**src/rtl/pc_seq_pkg.sv**
```systemverilog
// Shared constants for the program-counter sequencer.
// Jump-type encodings from the control decoder and the default PC width.
package pc_seq_pkg;

    localparam int PC_W_DEF = 12;

    localparam logic [2:0] JT_NONE = 3'd0;
    localparam logic [2:0] JT_JZ   = 3'd1;
    localparam logic [2:0] JT_JNZ  = 3'd2;
    localparam logic [2:0] JT_JC   = 3'd3;
    localparam logic [2:0] JT_JNC  = 3'd4;
    localparam logic [2:0] JT_JMP  = 3'd5;
    localparam logic [2:0] JT_JSB  = 3'd6;
    localparam logic [2:0] JT_RET  = 3'd7;

endpackage

```
**src/rtl/ret_stack.sv**
```systemverilog
// Hardware return-address LIFO; top entry is presented on dout.
// Callers must not push when full or pop when empty; such requests are ignored.
module ret_stack #(
    parameter int W     = 12,
    parameter int DEPTH = 8
) (
    input  logic                       clk,
    input  logic                       rst_n,
    input  logic                       push,
    input  logic                       pop,
    input  logic [W-1:0]               din,
    output logic [W-1:0]               dout,
    output logic [$clog2(DEPTH):0]     count,
    output logic                       full,
    output logic                       empty
);
    localparam int AW = $clog2(DEPTH);
    localparam int CW = AW + 1;

    logic [W-1:0]  r_mem [DEPTH];
    logic [CW-1:0] r_cnt;
    logic [AW-1:0] w_top;

    assign w_top = r_cnt[AW-1:0] - AW'(1);
    assign dout  = r_mem[w_top];
    assign full  = (r_cnt == CW'(DEPTH));
    assign empty = (r_cnt == '0);
    assign count = r_cnt;

    always_ff @(posedge clk or negedge rst_n) begin
        if (!rst_n) begin
            r_cnt <= '0;
        end else if (push && !full) begin
            r_cnt <= r_cnt + CW'(1);
        end else if (pop && !empty) begin
            r_cnt <= r_cnt - CW'(1);
        end
    end

    // Contents need no reset; occupancy alone defines validity.
    always_ff @(posedge clk) begin
        if (push && !full) begin
            r_mem[r_cnt[AW-1:0]] <= din;
        end
    end

endmodule

```
**src/rtl/pc_sequencer.sv**
```systemverilog
// PC sequencer: flags, next-PC resolution and return addressing.
// RET_STACK_EN selects a full return stack; otherwise a single link register.
module pc_sequencer
    import pc_seq_pkg::*;
#(
    parameter int              PC_W        = PC_W_DEF,
    parameter int              STACK_DEPTH = 8,
    parameter logic [PC_W-1:0] RESET_PC    = '0
) (
    input  logic                           clk,
    input  logic                           rst_n,
    input  logic                           en,
    input  logic [2:0]                     jump_type,
    input  logic [PC_W-1:0]                target,
    input  logic                           flag_we,
    input  logic                           zero_in,
    input  logic                           cout_in,
    input  logic                           err_clr,
    output logic [PC_W-1:0]                pc,
    output logic                           taken,
    output logic [$clog2(STACK_DEPTH):0]   sp,
    output logic                           stk_ovf,
    output logic                           stk_unf
);
    localparam int SP_W = $clog2(STACK_DEPTH) + 1;

    logic [PC_W-1:0] r_pc;
    logic            r_taken;
    logic            r_zero;
    logic            r_cout;
    logic            r_ovf;
    logic            r_unf;

    logic [PC_W-1:0] w_inc;
    logic [PC_W-1:0] w_next;
    logic [PC_W-1:0] w_ret_addr;
    logic            w_cond;
    logic            w_jsb;
    logic            w_ret;
    logic            w_full;
    logic            w_empty;
    logic            w_push;
    logic            w_pop;
    logic            w_ovf;
    logic            w_unf;

    assign w_inc = r_pc + PC_W'(1);

    always_comb begin
        w_cond = 1'b0;
        w_jsb  = 1'b0;
        w_ret  = 1'b0;
        unique case (jump_type)
            JT_JZ:   w_cond = r_zero;
            JT_JNZ:  w_cond = !r_zero;
            JT_JC:   w_cond = r_cout;
            JT_JNC:  w_cond = !r_cout;
            JT_JMP:  w_cond = 1'b1;
            JT_JSB:  w_jsb  = 1'b1;
            JT_RET:  w_ret  = 1'b1;
            default: ;
        endcase
    end

    assign w_push = w_jsb && !w_full;
    assign w_ovf  = w_jsb && w_full;
    assign w_pop  = w_ret && !w_empty;
    assign w_unf  = w_ret && w_empty;
    assign w_next = w_pop            ? w_ret_addr :
                    (w_cond || w_jsb) ? target     : w_inc;

`ifdef RET_STACK_EN
    ret_stack #(
        .W     (PC_W),
        .DEPTH (STACK_DEPTH)
    ) u_stack (
        .clk   (clk),
        .rst_n (rst_n),
        .push  (en && w_push),
        .pop   (en && w_pop),
        .din   (w_inc),
        .dout  (w_ret_addr),
        .count (sp),
        .full  (w_full),
        .empty (w_empty)
    );
`else
    logic [PC_W-1:0] r_link;
    logic            r_lv;

    assign w_full     = 1'b0;
    assign w_empty    = !r_lv;
    assign w_ret_addr = r_link;
    assign sp         = {{(SP_W-1){1'b0}}, r_lv};

    // A new call simply overwrites the link; nothing can overflow.
    always_ff @(posedge clk or negedge rst_n) begin
        if (!rst_n) begin
            r_link <= '0;
            r_lv   <= 1'b0;
        end else if (en && w_push) begin
            r_link <= w_inc;
            r_lv   <= 1'b1;
        end else if (en && w_pop) begin
            r_lv   <= 1'b0;
        end
    end
`endif

    always_ff @(posedge clk or negedge rst_n) begin
        if (!rst_n) begin
            r_pc    <= RESET_PC;
            r_taken <= 1'b0;
            r_zero  <= 1'b0;
            r_cout  <= 1'b0;
        end else if (en) begin
            r_pc    <= w_next;
            r_taken <= w_cond || w_jsb || w_pop;
            if (flag_we) begin
                r_zero <= zero_in;
                r_cout <= cout_in;
            end
        end
    end

    // A fresh error in the same cycle as a clear keeps the sticky set.
    always_ff @(posedge clk or negedge rst_n) begin
        if (!rst_n) begin
            r_ovf <= 1'b0;
            r_unf <= 1'b0;
        end else begin
            r_ovf <= (en && w_ovf) || (r_ovf && !err_clr);
            r_unf <= (en && w_unf) || (r_unf && !err_clr);
        end
    end

    assign pc      = r_pc;
    assign taken   = r_taken;
    assign stk_ovf = r_ovf;
    assign stk_unf = r_unf;

endmodule
```
**config.mk**
```make
export PLATFORM = ihp-sg13g2
export DESIGN_NAME = pc_sequencer
export DESIGN_NICKNAME = d
export VERILOG_FILES = /design/src/rtl/pc_seq_pkg.sv /design/src/rtl/ret_stack.sv /design/src/rtl/pc_sequencer.sv
export SDC_FILE = /design/constraint.sdc
export NUM_CORES = 1
export LEC_CHECK = 0
export BUFFER_PORTS_ARGS = -buffer_cell sg13g2_buf_1
export CAP_MARGIN = 20
export CORE_MARGIN = 30
export CORE_UTILIZATION = 55
export CTS_BUF_LIST = sg13g2_buf_4 sg13g2_buf_8
export DETAILED_ROUTE_END_ITERATION = 8
export PLACE_DENSITY_LB_ADDON = 0.05
export SLEW_MARGIN = 15
export SYNTH_ARGS = -nofsm -noshare
export SYNTH_HDL_FRONTEND = slang
export SYNTH_HIERARCHICAL = 1
export SYNTH_SLANG_ARGS = --single-unit
```
**constraint.sdc**
```tcl
create_clock -name clk -period 2.2 [get_ports clk]
set_input_delay 0.55 -clock clk [delete_from_list [all_inputs] [get_ports clk]]
set_output_delay 0.55 -clock clk [all_outputs]
set_load 0.05 [all_outputs]
```
==> results of run 1 <==
[routing by layer]
layer / vias up / part of all wire, %
Metal1: 683 / -
Metal2: 612 / 49
Metal3: 47 / 46
Metal4: 0 / 4.9
Metal5: - / 0
[cells by family after synthesis]
kind of cell | synth area share [%]
buffers and inverters | 6.22
XOR/XNOR | 5.58
multiplexers | 8.88
flip-flops | 51.4
AND/OR/NAND/NOR | 14.1
other | 0.254
AO/OA/AOI/OAI | 13.6
[stage by stage]
stage | hold WS (ns) | cells
final | 0.273 | 213
after floorplan | 0.282 | 163
after global routing | 0.291 | 213
after detailed placement | 0.265 | 202
after global placement | 0.262 | 202
after CTS | 0.277 | 213
[layout make-up]
| type | instances | area, um2 | area share [%] |
|---|---|---|---|
| clock buffer | 9 | 131 | 4.02 |
| tie | 3 | 21.8 | 0.670 |
| inverter | 10 | 54.4 | 1.68 |
| multi-input combinational | 110 | 1210 | 37.1 |
| timing repair buffer | 49 | 356 | 10.9 |
| clock inverter | 2 | 10.9 | 0.335 |
| sequential | 30 | 1470 | 45.2 |
[worst max-delay path: stages]
cell,delay (ns)
buf_1,0.11
and2_1,0.11
a21oi_1,0.12
nand2b_1,0.25
buf_1,0.22
and2_1,0.11
o21ai_1,0.09
[sequential cells by signal, summed over array words and instances (netlist names)]
signal and flops:
stk_ovf 1, stk_unf 1, taken 1, pc 12
r_lv 1, r_cout 1, r_link 12, r_zero 1
[cells in the final DEF, fill, tap and decap left out]
| master | instances |
|---|---|
| tielo | 3 |
| buf_1 | 49 |
| xnor2_1 | 8 |
| a21oi_1 | 7 |
| buf_4 | 9 |
| nor2b_2 | 1 |
| xor2_1 | 3 |
| inv_1 | 12 |
| nand3_1 | 4 |
| a21o_1 | 1 |
| nor2_1 | 13 |
| nand4_1 | 4 |
| nor4_2 | 1 |
| mux2_1 | 14 |
| a22oi_1 | 13 |
| o21ai_1 | 19 |
| nor2b_1 | 1 |
| nor3_1 | 3 |
| nand2b_1 | 7 |
| and2_1 | 3 |
| nand2_1 | 7 |
| and4_2 | 1 |
| dfrbpq_1 | 30 |
[power breakdown]
part / switching [uW] / internal [uW]
registers: 66.0 / 894
logic: 200 / 114
clock network: 124 / 152
[final timing paths]
check	slack, ns	start	cells after the start	end
worst min-delay path	0.27	stk_ovf	1	stk_ovf
max in group asynchronous	1.10	rst_n	3	taken
worst max-delay path	0.72	jump_type[0]	7	pc[9]
min in group asynchronous	0.66	rst_n	1	r_link[1]
worst min register to register	0.27	stk_ovf	1	stk_ovf
worst max register to register	1.00	r_cout	6	pc[9]
==> impl_metrics.ini, run 1 <==
[die]
die_height_um = 132
die_x_um = 132
start_util_pct = 55.7
row_count = 19
ios = 41
core-area_um2 = 5140
dieArea_um2 = 17500
taps = 0

[critical_path]
critPathKind = primary input to register
crit_fanout = 8
start_kind = primary input
critPathArrivalTime_ns = 1.57
crit_required_ns = 2.28
crit_path_end_kind = register

[logic_synthesis]
yosysMostFrequentCell = dfrbpq_1
yosys_warnings = 3
synth_top_cell_area_share_pct = 51.4
synth_area_leader_cell = dfrbpq_1
ys.flop_type = dfrbpq_1
avgSynthCellArea_um2 = 17.8
synth_seq_area_share_pct = 51.4
synth_common_cells = dfrbpq_1 (30), o21ai_1 (19), mux2_1 (14), a22oi_1 (13), nor2_1 (13)
ys_ff_latch = 30
netlist_top_cells_area = dfrbpq_1 (51%), mux2_1 (8.9%), o21ai_1 (6.0%)
synth.distinct_cells = 25
synth_area_um2 = 2860
synth_cells = 161

[global_route]
grt_pass1_wl_um = 9430
metal2_usage_pct = 12.0
antenna_found_initial = 0
grt-busiest-layer = Metal2
grt_max_degree = 9
grt.metal4_usage_pct = 0
grtUsageTotal_pct = 4.91
use_metal3_pct = 8.09
grt_overflow = 0
grt_pass1_vias = 1419

[placed_design]
dpl_worst_slack_ns = 0.538
dpl.hpwl_um = 4780
portBuffers = 37
gp_congestion = 0.511
placed_area_um2 = 3110

[routing]
routed_wl_um = 5980
avgViaCountPerCell = 6.30
ant_nets = 0
via_count = 1342
drt-metal2-wl_um = 2930
wire_per_inst_um = 28.1
remaining_drc_errors = 0
wl_metal4_um = 294
wl_metal3_um = 2750
firstDrtPassIters = 4
drt_iter0_markers = 75

[finish]
syn_to_final_growth_pct = 13.6
diodes = 0
fill_cells = 265
finalNetCount = 235
fin_util_pct = 63.3
final_area_um2 = 3250
drive_above_1_share_pct = 5.63

[pwr]
cellPowerDensity_nw_per_um2 = 477
vdd_drop_max_v = 0.00173
p_leak_uw = 0.134
finalPower_uw = 1550

[cts]
cts_setup_buffers = 0
ctsHtreeMaxLevel = 3
cts_tree = built
cts_max_path_buffers = 2
clkTransAtPathRegs_ns = 0.04
insertion_delay_ns = 0.21
clock-sinks = 30
numCtsBuffers = 9
cts.repair.resized = 0
cts_root_buf = buf_4
postCtsHoldBufs = 0

[status]
status = finished, final reports clean

[timing]
setup_viol = 0
final_max_slew_viol_count = 0
max_freq_ghz = 0.674
finalCriticalPeriod_ns = 1.48
fin_crit_sh_pct = 67.5
drv_fanout = 0
rsz0062_at_grt = no
hold_viol = 0
fin_setup_tns_ns = 0
max-slew-margin-rel_pct = 88.1
setup_slack_ns = 0.716
worstMarginPinSlew_ns = 0.297
fin_skew_ns = 0.00505

[flow_run]
cap_violations = 0

[worst_hold_path]
hp-class = register to register
No activity file was read; power rests on OpenSTA's default activity.
==> run 2, diff against run 1 <==
--- a/config.mk
+++ b/config.mk
@@ -8,7 +8,7 @@
 export BUFFER_PORTS_ARGS = -buffer_cell sg13g2_buf_1
 export CAP_MARGIN = 20
 export CORE_MARGIN = 30
-export CORE_UTILIZATION = 55
+export CORE_UTILIZATION = 50
 export CTS_BUF_LIST = sg13g2_buf_4 sg13g2_buf_8
 export DETAILED_ROUTE_END_ITERATION = 8
 export PLACE_DENSITY_LB_ADDON = 0.05
==> constraint.sdc (replaced) <==
create_clock -name clk -period 1.2 [get_ports clk]
set_input_delay 0.3 -clock clk [delete_from_list [all_inputs] [get_ports clk]]
set_output_delay 0.3 -clock clk [all_outputs]
set_load 0.05 [all_outputs]
==> run 2 against run 1 <==
Compared with the run above: core utilization is 1.2 points higher; combinational power is 110% higher; via count is 0.52% lower; total power is 89% higher; worst hold slack worse by 0.062 ns; flip-flop and latch count stayed put; register-to-register slack worse by 0.84 ns.
==> impl_metrics.ini, run 2 (same netlist as run 1, synthesis figures left out) <==
[timing]
fin_crit_sh_pct = 92.7
setup_viol = 0
hold_slack_ns = 0.211
worstMarginPinSlew_ns = 0.232
hold_viol = 0
drv_fanout = 0
final_max_slew_viol_count = 0
finalCriticalPeriod_ns = 1.11
max-slew-margin-rel_pct = 90.7
max_freq_ghz = 0.899
fin_setup_tns_ns = 0
rsz0062_at_grt = no
fin_skew_ns = 0.00676

[pwr]
p_leak_uw = 0.138
vdd_drop_max_v = 0.00981
cellPowerDensity_nw_per_um2 = 838
finalPower_uw = 2920

[placed_design]
gp_congestion = 0.516
portBuffers = 37
dpl.hpwl_um = 4860
placed_area_um2 = 3320

[finish]
diodes = 0
layout_common_cells = buf_1 (55), dfrbpq_1 (29), o21ai_1 (19)
syn_to_final_growth_pct = 21.9
final_common_cell = buf_1
fin_util_pct = 64.4
finalNetCount = 252
area.sequential_um2 = 1470
multi_input_area_um2 = 1210
fill_cells = 281
drive_above_1_share_pct = 10.2
final_area_um2 = 3490

[critical_path]
crit_top_cell = buf_1
crit_fanout = 7
critPathArrivalTime_ns = 0.81
crit_path_end_kind = output port
crit_chain = buf_1, buf_1
crit_required_ns = 0.90
start_kind = register
cpMaxStageDelayCell = buf_1
critPathKind = register to output port
critPathMaxStageDelay_ns = 0.25

[routing]
firstDrtPassIters = 4
wire_per_inst_um = 25.8
routed_wl_um = 6060
ant_nets = 0
via_count = 1335
drt_iter0_markers = 63
remaining_drc_errors = 0
avgViaCountPerCell = 5.68

[cts]
cts_root_buf = buf_4
cts_tree = built
cts.repair.resized = 0
clock-sinks = 30
numCtsBuffers = 9
insertion_delay_ns = 0.22
clkTransAtPathRegs_ns = 0.04
cts_max_path_buffers = 2
cts_setup_buffers = 0
postCtsHoldBufs = 0
ctsHtreeMaxLevel = 3

[global_route]
antenna_found_initial = 0
grtUsageTotal_pct = 4.73
grt_max_degree = 9
grt_pass1_wl_um = 9170
grt_overflow = 0
grt_pass1_vias = 1401

[flow_run]
cap_violations = 0

[die]
die_x_um = 136
die_height_um = 136
ios = 41
dieArea_um2 = 18400
row_count = 19
core-area_um2 = 5410
taps = 0
start_util_pct = 52.9

[status]
status = finished, final reports clean

[worst_hold_path]
hp-class = primary input to register
==> run 2: changes by cell type in the layout (fill, tap and decap cells not counted), sizes merged <==
cell	change
inv	+5
buf	+17
==> run 2: worst max-delay path: cells and delay by family (launching register included) <==
kind / cells / cell delay [ns]
buf+inv: 2 / 0.40
flops: 1 / 0.19
==> run 2: layer usage <==
metal | routed length (um) | GRT usage, % | up-vias
Metal3 | 2690 | 7.58 | 23
Metal2 | 3250 | 11.8 | 593
Metal5 | 0 | 0 | -
Metal1 | - | - | 719
Metal4 | 114 | 0 | 0
==> run 2: power breakdown <==
part           switching [uW]  internal (uW)
clock network             248            291
logic                     404            250
registers                89.2           1640
total                     741           2180
==> run 2: area by class of cell <==
cell class                 count  area share, %
clock inverter                 7           1.09
tie                            3          0.624
clock buffer                   9           3.75
multi-input combinational    110           34.6
timing repair buffer          66           16.2
sequential                    30           42.2
inverter                      10           1.56
==> run 2: path summary, 6_finish.rpt <==
path | from | end | slack [ns] | depth (start not counted)
setup / recovery | pc[0] | pc[0] | 0.09 | 2
hold / removal | err_clr | stk_ovf | 0.21 | 2
setup reg to reg | pc[3] | pc[11] | 0.16 | 6
hold reg to reg | stk_ovf | stk_ovf | 0.28 | 1
max in group asynchronous | rst_n | pc[9] | 0.54 | 3
min in group asynchronous | rst_n | r_link[3] | 0.41 | 1
==> run 2: stage by stage <==
| step | setup WS (ns) | instances |
|---|---|---|
| finish | 0.0875 | 235 |
| global route | 0.0256 | 235 |
| CTS | 0.0740 | 235 |
| floorplan | 0.00864 | 163 |
| global placement | 0.0416 | 219 |
| detailed placement | -0.0295 | 219 |
